===== config.mk =====
export PLATFORM = asap7
export DESIGN_NAME = pifo_monitor
export DESIGN_NICKNAME = d
export VERILOG_FILES = /design/src/rtl/pifo_mon_pkg.sv /design/src/rtl/pifo_mon_delay.sv /design/src/rtl/pifo_monitor.sv
export SDC_FILE = /design/constraint.sdc
export NUM_CORES = 1
export LEC_CHECK = 0
export ABC_AREA = 1
export CAP_MARGIN = 0
export CORE_ASPECT_RATIO = 1.1
export CORE_MARGIN = 1
export CORE_UTILIZATION = 59
export CORNER = BC
export CTS_CLUSTER_DIAMETER = 20
export DETAILED_ROUTE_END_ITERATION = 7
export DONT_BUFFER_PORTS = 1
export PLACE_DENSITY_LB_ADDON = 0.05
export SLEW_MARGIN = 10
export SYNTH_ARGS = -nofsm -noshare
export SYNTH_HDL_FRONTEND = slang
export SYNTH_HIERARCHICAL = 1
export SYNTH_MINIMUM_KEEP_SIZE = 0
export SYNTH_SLANG_ARGS = --single-unit

===== constraint.sdc =====
# times in ps, capacitances in fF
create_clock -name clk -period 796 [get_ports clk]
set_clock_uncertainty 5 [all_clocks]
set_input_delay 159.2 -clock clk [delete_from_list [all_inputs] [get_ports clk]]
set_output_delay 159.2 -clock clk [all_outputs]
set_load 5 [all_outputs]

===== src/rtl/pifo_mon_pkg.sv =====
// Shared types and constants for the PIFO pop-side monitor.
package pifo_mon_pkg;

  localparam int ERR_CNT_W = 16;
  localparam int POP_CNT_W = 32;

  // One bit per independent check; kept together so they can be set/cleared as a group.
  typedef struct packed {
    logic vld;
    logic order;
    logic sum;
  } err_flags_t;

  // Reduce a flag group to a single "something went wrong" bit.
  function automatic logic any_err(input err_flags_t f);
    return f.vld | f.order | f.sum;
  endfunction

endpackage


===== src/rtl/pifo_mon_delay.sv =====
// Parameterised 1-bit shift register; dout is the input delayed by DEPTH cycles,
// any reports whether any stage currently holds a one.
module pifo_mon_delay #(
  parameter int DEPTH = 1
) (
  input  logic clk,
  input  logic rst_n,
  input  logic din,
  output logic dout,
  output logic any
);

  logic [DEPTH-1:0] stages;

  // Shift the expectation bit one stage per cycle.
  always_ff @(posedge clk or negedge rst_n) begin
    if (!rst_n) begin
      stages <= '0;
    end else begin
      stages[0] <= din;
      for (int i = 1; i < DEPTH; i++) begin
        stages[i] <= stages[i-1];
      end
    end
  end

  assign dout = stages[DEPTH-1];
  assign any  = |stages;

endmodule


===== src/rtl/pifo_monitor.sv =====
// Passive pop-side monitor/scoreboard for a PIFO: occupancy model, pop-valid timing,
// min-priority-first ordering and (optionally) an XOR data checksum.
// Optional feature: define PIFO_MON_CHECKSUM_EN to build the checksum check;
// without it err_sum is tied to 0.
module pifo_monitor
  import pifo_mon_pkg::*;
#(
  parameter  int NUMPIFO = 128,
  parameter  int BITPRIO = 8,
  parameter  int BITDATA = 7,
  parameter  int POP_LAT = 1,
  localparam int BITOCC  = $clog2(NUMPIFO + 1)
) (
  input  logic                 clk,
  input  logic                 rst_n,
  input  logic                 push_1,
  input  logic [BITPRIO-1:0]   upri_1,
  input  logic [BITDATA-1:0]   udin_1,
  input  logic                 pop_0,
  input  logic                 ovld_0,
  input  logic [BITPRIO-1:0]   opri_0,
  input  logic [BITDATA-1:0]   odout_0,
  input  logic                 clr,
  output logic [BITOCC-1:0]    occ,
  output logic [POP_CNT_W-1:0] pop_cnt,
  output logic                 err_vld,
  output logic                 err_order,
  output logic                 err_sum,
  output logic [ERR_CNT_W-1:0] err_cnt,
  output logic                 mon_out
);

  localparam logic [BITOCC-1:0]    OCC_FULL = BITOCC'(NUMPIFO);
  localparam logic [ERR_CNT_W-1:0] ERR_MAX  = {ERR_CNT_W{1'b1}};

  logic               acc_push;
  logic               exp_pop;
  logic               full_swap;
  logic               exp_vld;
  logic               dl_any;
  logic               sum_bad;
  logic [BITPRIO-1:0] last_pri;
  logic               last_ok;
  err_flags_t         cond;
  err_flags_t         flags;

  // Expected ovld_0 stream: each expected pop reappears POP_LAT cycles later.
  pifo_mon_delay #(.DEPTH(POP_LAT)) u_delay (
    .clk  (clk),
    .rst_n(rst_n),
    .din  (exp_pop),
    .dout (exp_vld),
    .any  (dl_any)
  );

  // Per-cycle push/pop qualification and error conditions.
  always_comb begin
    acc_push   = push_1 && (occ < OCC_FULL);
    exp_pop    = pop_0 && (occ != '0);
    // Push and pop together at full: the element count is left unchanged.
    full_swap  = exp_pop && push_1 && !acc_push;
    cond.vld   = (exp_vld != ovld_0);
    cond.order = ovld_0 && last_ok && (opri_0 < last_pri);
    cond.sum   = sum_bad;
  end

`ifdef PIFO_MON_CHECKSUM_EN
  logic [BITDATA-1:0] sum;
  logic               dirty;
  logic               sum_chk;
  logic [BITDATA-1:0] sum_next;
  logic               dirty_next;

  // The checksum is evaluated (and restarted) once the PIFO is fully drained.
  always_comb begin
    sum_chk    = (occ == '0) && !dl_any && dirty;
    sum_bad    = sum_chk && (sum != '0);
    sum_next   = sum_chk ? '0 : sum;
    sum_next   = sum_next ^ (acc_push ? udin_1 : '0) ^ (ovld_0 ? odout_0 : '0);
    dirty_next = (sum_chk ? 1'b0 : dirty) | acc_push;
  end

  // Checksum accumulator and "data pushed since last check" marker.
  always_ff @(posedge clk or negedge rst_n) begin
    if (!rst_n) begin
      sum   <= '0;
      dirty <= 1'b0;
    end else begin
      sum   <= sum_next;
      dirty <= dirty_next;
    end
  end
`else
  logic unused_data;
  assign unused_data = ^{udin_1, odout_0};
  assign sum_bad     = 1'b0;
`endif

  // Occupancy model.
  always_ff @(posedge clk or negedge rst_n) begin
    if (!rst_n) begin
      occ <= '0;
    end else if (full_swap) begin
      occ <= occ;
    end else begin
      occ <= occ + BITOCC'(acc_push) - BITOCC'(exp_pop);
    end
  end

  // Ordering history: any accepted push restarts the monotonic-drain run.
  always_ff @(posedge clk or negedge rst_n) begin
    if (!rst_n) begin
      last_pri <= '0;
      last_ok  <= 1'b0;
    end else begin
      if (ovld_0) begin
        last_pri <= opri_0;
      end
      if (acc_push) begin
        last_ok <= 1'b0;
      end else if (ovld_0) begin
        last_ok <= 1'b1;
      end
    end
  end

  // Sticky flags and counters; clr takes precedence over any same-cycle update.
  always_ff @(posedge clk or negedge rst_n) begin
    if (!rst_n) begin
      flags   <= '0;
      err_cnt <= '0;
      pop_cnt <= '0;
    end else if (clr) begin
      flags   <= '0;
      err_cnt <= '0;
      pop_cnt <= '0;
    end else begin
      flags <= flags | cond;
      if (any_err(cond) && (err_cnt != ERR_MAX)) begin
        err_cnt <= err_cnt + 16'd1;
      end
      if (ovld_0) begin
        pop_cnt <= pop_cnt + 32'd1;
      end
    end
  end

  // Summary bit, one cycle behind the flags.
  always_ff @(posedge clk or negedge rst_n) begin
    if (!rst_n) begin
      mon_out <= 1'b0;
    end else begin
      mon_out <= any_err(flags);
    end
  end

  assign err_vld   = flags.vld;
  assign err_order = flags.order;
  assign err_sum   = flags.sum;

endmodule


==> flow_summary.json, run 1 <==
{
  "rsz0062_at_grt": "false",
  "h-tree-depth": 3,
  "r2r_cells": 10,
  "clkPwrFrac_pct": 24.8,
  "dp_cells": 618,
  "hold_buffers": 0,
  "top_level_ports": 96,
  "drv_cap": 0,
  "crit_arrival_ps": 338,
  "synthXorXnorAreaFrac_pct": 5.40,
  "crit_type": "input port to register",
  "hold_depth": 1,
  "ys.warnings.count": 33,
  "place_ws_ps": 443,
  "wl_m4_um": 122,
  "hp-class": "register to register",
  "ir_drop_mv": 1.93,
  "first_iter_violations": 103,
  "reg2reg_to": "err_cnt[7]",
  "worstMarginPinSlew_ps": 142,
  "final_max_slew_viol_count": 0,
  "setup_violations": 0,
  "multi_input_area_um2": 33.8,
  "clock_sinks": 69,
  "wl_per_cell_um": 1.75,
  "synth-compound-area-share_pct": 16.0,
  "final_cell_mix": "INVx1 (79), DFFASRHQNx1 (69), TIEHIx1 (69), NOR2x1 (49), NAND2x1 (43)",
  "ant_nets": 0,
  "r2r-start": "err_cnt[0]",
  "die_area_um2": 157,
  "first_pass_iters": 3,
  "worstPathRequired_ps": 822,
  "period_share_pct": 39.3,
  "cp_max_fo": 30,
  "core_area_um2": 108,
  "routed_via_density": 6.54,
  "p_leak_nw": 32.7,
  "synth_comb_area_leader": "simple AND/OR/NAND/NOR gates",
  "cts_buffer_depth": 2,
  "wl_m3_um": 545,
  "synth_fa_ha_area_share_pct": 0.312,
  "areaGrowthSynthToFinish_pct": 8.83,
  "grt.total_usage_pct": 8.93,
  "synth.distinct_cells": 37,
  "detailed_place_hpwl_um": 817,
  "post_cts_resized": 0,
  "relSlewSlack_pct": 55.7,
  "clk_pin_slew_worst_paths_ps": 17,
  "grt_max_degree": 70,
  "initial_core_util_pct": 60.6,
  "rows": 40,
  "endpoint_kind": "register",
  "cts_root_buf": "BUFx4",
  "cts_made_buffers": 9,
  "hold_start": "err_vld",
  "power_density_mw_per_mm2": 5700,
  "synth-seq-cells": 69,
  "pwr-share-comb_pct": 43.7,
  "final_util_pct": 65.9,
  "drt_wl_total_mm": 1.11,
  "portBuffers": 0,
  "m2Wirelength_um": 392,
  "drc": 0,
  "fin_cells": 634,
  "internal_power_w": 0.000247,
  "n_fill_cell": 612,
  "vias": 4148,
  "die_w_um": 12.0,
  "clk_latency_ps": 46,
  "switchingPower_w": 0.000159,
  "hold_viol_final": 0,
  "period_needed_ps": 313,
  "sw_frac_of_total_pct": 39.2,
  "ff_latch_area_um2": 26.2,
  "whs_endpoint": "mon_out",
  "place_congestion": 0.550,
  "drive_above_1_share_pct": 17.3,
  "status": "finished, final reports clean",
  "synth-simple-area-share_pct": 30.0,
  "final_common_cell": "INVx1",
  "netlist_instances": 487,
  "die_h_um": 13.0,
  "grt_pass1_vias": 3966,
  "grt-ovfl-total": 0,
  "avgSynthCellArea_um2": 0.134,
  "fmax_ghz": 3.20,
  "cts_tree": "built",
  "grt_pass1_wl_mm": 1.82,
  "r2r_slack_ps": 508,
  "setup_ws_ps": 483,
  "start_kind": "input port",
  "tns_ps": 0,
  "syn_area_um2": 65.3,
  "diodes": 0,
  "postCtsSetupBuffers": 0,
  "nNetsFinal": 586,
  "seq_area_frac_synth_pct": 40.0,
  "seq_power_share_pct": 31.5
}
-- critical path, cell delays in order --
cell and delay (ps):
INVx1 64, BUFx3 46, OAI21x1 16, NOR2x1 12
OAI21x1 12, NAND2x2 13
-- cell usage after synthesis (all sizes together) --
master | count | share of area [%]
XOR2 | 20 | 4.9
AOI21 | 22 | 3.9
AOI211 | 3 | 0.80
DFFASRHQN | 69 | 40
AO22 | 1 | 0.20
OAI22 | 1 | 0.22
AND4 | 4 | 0.62
OA21 | 12 | 1.9
AND3 | 37 | 5.0
TIEHI | 2 | 0.13
FA | 1 | 0.31
XNOR2 | 2 | 0.49
OR4 | 1 | 0.16
AO21 | 29 | 3.9
OAI21 | 24 | 4.3
NAND3 | 18 | 4.8
NOR3 | 4 | 1.2
OR5 | 1 | 0.18
AOI22 | 1 | 0.22
TIELO | 1 | 0.067
NOR2 | 51 | 7.0
OR2 | 3 | 0.40
BUF | 17 | 2.2
AND5 | 3 | 0.54
NAND2 | 49 | 7.1
AND2 | 23 | 3.1
AO32 | 1 | 0.18
OA211 | 2 | 0.36
INV | 85 | 5.9
-- metrics by stage --
| stage | cell area [um^2] | power [W] | hold WS [ps] |
|---|---|---|---|
| finish | 71.1 | 0.000406 | 32.4 |
| detailed placement | 69.3 | 0.000308 | 32.6 |
| global route | 71.1 | 0.000419 | 33.6 |
| CTS | 71.1 | 0.000407 | 32.2 |
| floorplan | 68.3 | 0.000302 | 29.5 |
| global placement | 69.3 | 0.000306 | 30.9 |
-- state kept, by name (all words and copies together), names as in the netlist --
name	flops
err_cnt	16
last_ok	1
u_delay/any	1
last_pri	8
err_vld	1
mon_out	1
occ	8
err_order	1
pop_cnt	32
-- how the worst max path moves through the flow --
stage / slack [ps] / depth (start not counted) / from / end
after floorplan: 459 / 9 / pop_0 / occ[6]
after global placement: 448 / 5 / clr / err_cnt[7]
after detailed placement: 443 / 6 / clr / err_cnt[14]
after CTS: 485 / 1 / occ[2] / occ[2]
after global routing: 479 / 1 / occ[2] / occ[2]
final: 483 / 6 / clr / err_cnt[14]
-- cells by family (layout without fill, tap and decap cells) --
family,count (synthesis),in the layout
DFF,69,69
AOI/OAI and AO/OA,96,96
buffers and inverters,102,102
and+or+nand+nor,194,194
other,3,70
xor gates and xnor gates,22,22
adders and majority gates,1,1
-- metal layers --
metal | share of wire (%) | global-route usage, % | up-vias
M3 | 49 | 18.2 | 196
M4 | 11 | 3.83 | 52
M7 | 0 | 0 | -
M6 | 0 | 0 | 0
M5 | 4.7 | 3.38 | 0
M1 | - | - | 1595
M2 | 35 | 18.5 | 2305
-- final cells by class --
class                           count  area share (%)
Multi-Input combinational cell    313            47.5
Sequential cell                    69            36.8
Tie cell                           70            4.31
Inverter                           85            5.39
Timing Repair Buffer                1           0.123
Clock buffer                       14            2.40
Tap cell                           80            3.28
Clock inverter                      2           0.226
-- power by group through the flow --
stage / Combinational, W / Clock (W) / Sequential (W)
detailed placement: 0.000178 / 0 / 0.000130
floorplan: 0.000177 / 0 / 0.000125
global route: 0.000184 / 0.000106 / 0.000129
CTS: 0.000178 / 0.000101 / 0.000128
global placement: 0.000176 / 0 / 0.000130
finish: 0.000177 / 0.000100 / 0.000128
(Power assumes the default switching activity.)
==> run 2, diff against run 1 <==
==> constraint.sdc (replaced) <==
# times in ps, capacitances in fF
create_clock -name clk -period 292 [get_ports clk]
set_clock_uncertainty 5 [all_clocks]
set_input_delay 58.4 -clock clk [delete_from_list [all_inputs] [get_ports clk]]
set_output_delay 58.4 -clock clk [all_outputs]
set_load 5 [all_outputs]
==> run 2 against run 1 <==
Compared with the run above:
- die area unchanged
- wire length up 1.3%
- flip-flop and latch count did not move
- power increased to 2.8 times the previous value
- sequential power rose to 2.6 times the previous value
- setup slack worse by 460 ps
- first-iteration DRC count is 41% lower
- critical path depth rose by 4
- hold slack got worse by 30 ps
- sequential share of layout area down 0.54 points
- cell count grew 1.9%
- critical endpoint is now occ[6]
==> flow_summary.json, run 2 (same netlist as run 1, synthesis figures left out) <==
{
  "status": "finished, final reports clean",
  "cts_tree": "built",
  "reg_top3": "pop_cnt x32, err_cnt x16",
  "drv_cap": 0,
  "wl_per_cell_um": 1.74,
  "start_kind": "register",
  "rsz0062_at_grt": "false",
  "worstMarginPinSlew_ps": 246,
  "portBuffers": 0,
  "vias": 4237,
  "clock_sinks": 69,
  "diodes": 0,
  "largest_register_ffs": 32,
  "final_cell_mix": "INVx1 (79), DFFASRHQNx1 (69), TIEHIx1 (69), NOR2x1 (49), NAND2x1 (43)",
  "reg2reg_to": "occ[6]",
  "die_w_um": 12.0,
  "r2r_cells": 10,
  "hp-class": "input port to register",
  "final_common_cell": "INVx1",
  "endpoint_kind": "register",
  "nNetsFinal": 598,
  "core_area_um2": 108,
  "grt_pass1_vias": 4039,
  "h-tree-depth": 3,
  "period_share_pct": 91.1,
  "rows": 40,
  "clk_latency_ps": 47,
  "first_pass_iters": 3,
  "ir_drop_mv": 5.17,
  "grt_max_degree": 70,
  "final_max_slew_viol_count": 0,
  "drc": 0,
  "r2r-start": "occ[7]",
  "crit_arrival_ps": 295,
  "die_h_um": 13.0,
  "hold_buffers": 1,
  "setup_violations": 0,
  "clk_pin_slew_worst_paths_ps": 18,
  "r2r_slack_ps": 26,
  "cts_made_buffers": 9,
  "relSlewSlack_pct": 23.2,
  "power_w": 0.00114,
  "period_needed_ps": 266,
  "grt_pass1_wl_mm": 1.88,
  "grt-ovfl-total": 0,
  "whs_endpoint": "err_cnt[1]",
  "n_fill_cell": 619,
  "fmax_ghz": 3.76,
  "hold_depth": 1,
  "place_congestion": 0.545,
  "crit_type": "register to register",
  "hold_viol_final": 0,
  "place_ws_ps": 26.8,
  "regMostFlops": "pop_cnt",
  "ant_nets": 0,
  "detailed_place_hpwl_um": 828,
  "areaGrowthSynthToFinish_pct": 10.5,
  "drive_above_1_share_pct": 19.1,
  "top_level_ports": 96,
  "setup_ws_ps": 25.9,
  "p_leak_nw": 33.6,
  "first_iter_violations": 61,
  "cts_buffer_depth": 2,
  "post_cts_resized": 0,
  "power_density_mw_per_mm2": 15800,
  "drt_wl_total_mm": 1.13,
  "die_area_um2": 157,
  "routed_via_density": 6.56,
  "cp_max_fo": 5,
  "cts_root_buf": "BUFx4",
  "tns_ps": 0,
  "hold_start": "clr",
  "postCtsSetupBuffers": 0,
  "initial_core_util_pct": 60.6,
  "grt.total_usage_pct": 9.22,
  "worstPathRequired_ps": 321
}
-- run 2: cell count changes in the layout (fill, tap and decap cells not counted) --
cell,before,now
BUFx3,1,12
BUFx2,2,1
INVx4,1,3
-- run 2: per-stage QoR --
| step | std cells | hold slack, ps | util [%] | cell area, um^2 |
|---|---|---|---|---|
| global route | 646 | 2.14 | 66.9 | 72.2 |
| floorplan | 554 | 29.5 | - | 68.3 |
| CTS | 646 | 0.635 | 66.9 | 72.2 |
| finish | 646 | 2.10 | 66.9 | 72.2 |
| detailed placement | 629 | 32.1 | 65.1 | 70.2 |
| global placement | 629 | 31.0 | 65.1 | 70.2 |
-- run 2: worst max path at each step --
stage / startpoint / to / slack (ps) / cells after the start
after floorplan: occ[1] / occ[6] / 25 / 10
after global placement: occ[7] / occ[6] / 30 / 10
after detailed placement: occ[7] / occ[6] / 27 / 10
after CTS: occ[7] / occ[6] / 26 / 10
after global routing: occ[7] / occ[6] / 18 / 10
final: occ[7] / occ[6] / 26 / 10
-- run 2: metal layers --
layer	track usage [%]	wire length, um
M2	19.5	402
M4	3.58	118
M5	3.32	51
M3	18.9	554
M7	0	0
M6	0	0
-- run 2: layout make-up --
cell class	count	area [um^2]	share of cell area [%]
clock buffers	12	1.56	2.16
clock inverters	4	0.335	0.465
inverters	85	3.83	5.31
multi-input cells	313	33.8	46.8
flip-flops and latches	69	26.2	36.2
well taps	80	2.33	3.23
tie cells	70	3.06	4.24
repair buffers	13	1.12	1.56
-- run 2: critical path, cell delays in order, from the launching register on --
cell	delay [ps]
DFFASRHQNx1	52
AND2x2	23
AND2x2	16
AOI21x1	18
XNOR2x2	28
AND2x2	16
FAx1	16
OR5x1	29
OA21x2	14
XOR2x2	23
AO21x1	12
-- run 2: where the power goes --
group | total, W | switching (W) | internal, W
registers | 0.000333 | 0.0000405 | 0.000292
logic | 0.000526 | 0.000277 | 0.000249
clock network | 0.000279 | 0.000136 | 0.000143
total | 0.00114 | 0.000453 | 0.000684
==> run 3, diff against run 2 <==
--- a/config.mk
+++ b/config.mk
@@ -6,14 +6,15 @@
 export NUM_CORES = 1
 export LEC_CHECK = 0
 export ABC_AREA = 1
+export BUFFER_PORTS_ARGS = -buffer_cell BUFx2_ASAP7_75t_R
 export CAP_MARGIN = 0
 export CORE_ASPECT_RATIO = 1.1
 export CORE_MARGIN = 1
-export CORE_UTILIZATION = 59
+export CORE_UTILIZATION = 58
 export CORNER = BC
+export CTS_BUF_LIST = BUFx4_ASAP7_75t_R BUFx8_ASAP7_75t_R
 export CTS_CLUSTER_DIAMETER = 20
 export DETAILED_ROUTE_END_ITERATION = 7
-export DONT_BUFFER_PORTS = 1
 export PLACE_DENSITY_LB_ADDON = 0.05
 export SLEW_MARGIN = 10
 export SYNTH_ARGS = -nofsm -noshare
==> run 3 against run 2 <==
Compared with the run above:
- cell count is 11% higher
- highest routed layer unchanged
- die area rose by 1.4%
- sequential share of layout area down 2.3 points
==> flow_summary.json, run 3 (same netlist as run 1, synthesis figures left out) <==
{
  "cts_buffer_depth": 2,
  "cp_common_cell": "AND2x2",
  "wl_per_cell_um": 1.63,
  "rows": 40,
  "die_h_um": 13.1,
  "cts_root_buf": "BUFx4",
  "place_ws_ps": 28.2,
  "final_common_cell": "INVx1",
  "grt-ovfl-total": 0,
  "tns_ps": 0,
  "grt_pass1_vias": 4365,
  "diodes": 0,
  "grt.total_usage_pct": 9.25,
  "clk_latency_ps": 46,
  "status": "finished, final reports clean",
  "first_iter_violations": 91,
  "grt_max_degree": 36,
  "cts_tree": "built",
  "endpoint_kind": "register",
  "rsz0062_at_grt": "false",
  "period_share_pct": 91.6,
  "relSlewSlack_pct": 58.3,
  "clock_sinks": 69,
  "period_needed_ps": 267,
  "drc": 0,
  "worstMarginPinSlew_ps": 133,
  "post_cts_resized": 0,
  "nNetsFinal": 670,
  "power_w": 0.00114,
  "areaGrowthSynthToFinish_pct": 18.1,
  "cpMaxStageDelayCell": "DFFASRHQNx1",
  "power_density_mw_per_mm2": 14800,
  "cts_made_buffers": 9,
  "crit_type": "register to register",
  "portBuffers": 72,
  "drive_above_1_share_pct": 28.1,
  "initial_core_util_pct": 60.2,
  "p_leak_nw": 37.6,
  "drv_cap": 0,
  "ir_drop_mv": 4.41,
  "vias": 4508,
  "postCtsSetupBuffers": 0,
  "worstPathRequired_ps": 320,
  "start_kind": "register",
  "top_level_ports": 96,
  "detailed_place_hpwl_um": 897,
  "crit_arrival_ps": 295,
  "hold_viol_final": 0,
  "final_max_slew_viol_count": 0,
  "h-tree-depth": 3,
  "setup_violations": 0,
  "place_congestion": 0.532,
  "clk_pin_slew_worst_paths_ps": 16,
  "ant_nets": 0,
  "final_util_pct": 71.2,
  "drt_wl_total_mm": 1.17,
  "final_cell_mix": "INVx1 (79), BUFx2 (72), DFFASRHQNx1 (69), TIEHIx1 (69), NOR2x1 (49)",
  "n_fill_cell": 617,
  "grt_pass1_wl_mm": 1.98,
  "hp-class": "input port to register",
  "die_area_um2": 159,
  "fmax_ghz": 3.74,
  "hold_buffers": 0,
  "cp_max_fo": 5,
  "core_area_um2": 108,
  "regMostFlops": "pop_cnt",
  "routed_via_density": 6.29,
  "setup_ws_ps": 24.6,
  "largest_register_ffs": 32,
  "reg_top3": "pop_cnt x32, err_cnt x16",
  "critical-path-max-stage-delay_ps": 52,
  "die_w_um": 12.1,
  "first_pass_iters": 4,
  "crit_chain": "AND2x2, AND2x2, AOI21x1, XNOR2x2, AND2x2, FAx1, OR5x1, OA21x2, XOR2x2, AO21x1"
}
[run 3: where the power goes]
group          total, W  switching (W)  leakage, nW  internal, W
logic          0.000574       0.000296         29.2     0.000279
clock network  0.000236       0.000122         1.13     0.000115
registers      0.000333      0.0000411         7.25     0.000292
[run 3: per-layer routing]
layer | vias up | routed length, um | GRT usage, %
M1 | 1762 | - | -
M2 | 2435 | 419 | 20.4
M3 | 256 | 600 | 18.8
M4 | 55 | 104 | 2.66
M5 | 0 | 42 | 3.41
M6 | 0 | 0 | 0
M7 | - | 0 | 0
[run 3: metrics by stage]
stage	area, um^2	cells	hold slack [ps]
2_1_floorplan	68.3	554	29.5
6_report	77.2	717	20.8
5_1_grt	77.2	717	18.5
3_3_place_gp	75.7	702	32.2
3_5_place_dp	75.7	702	31.6
4_1_cts	77.2	717	19.8
[run 3: cell type report]
| type | instances | area [um^2] | area share, % |
|---|---|---|---|
| tie | 70 | 3.06 | 3.97 |
| timing repair buffer | 85 | 6.50 | 8.42 |
| clock buffer | 13 | 1.40 | 1.81 |
| clock inverter | 2 | 0.117 | 0.151 |
| inverter | 85 | 3.83 | 4.97 |
| sequential | 69 | 26.2 | 33.9 |
| multi-input combinational | 313 | 33.8 | 43.8 |
| tap | 80 | 2.33 | 3.02 |
[run 3: critical path, delay by kind of cell, from the launching register on]
family / cells / cell delay (ps)
and+or+nand+nor: 4 / 85
adders and majority gates: 1 / 16
DFF: 1 / 52
xor gates and xnor gates: 2 / 50
AOI/OAI and AO/OA: 3 / 45
[run 3: path summary, 6_finish.rpt]
path                            startpoint           to  slack, ps  depth (start not counted)
worst max-delay path                occ[7]       occ[6]         25                         10
worst min register to register   err_order      mon_out         32                          1
max in group asynchronous            rst_n  pop_cnt[13]        179                          2
min in group asynchronous            rst_n       occ[2]         22                          1
worst max register to register      occ[7]       occ[6]         25                         10
worst min-delay path             opri_0[3]  last_pri[3]         21                          2
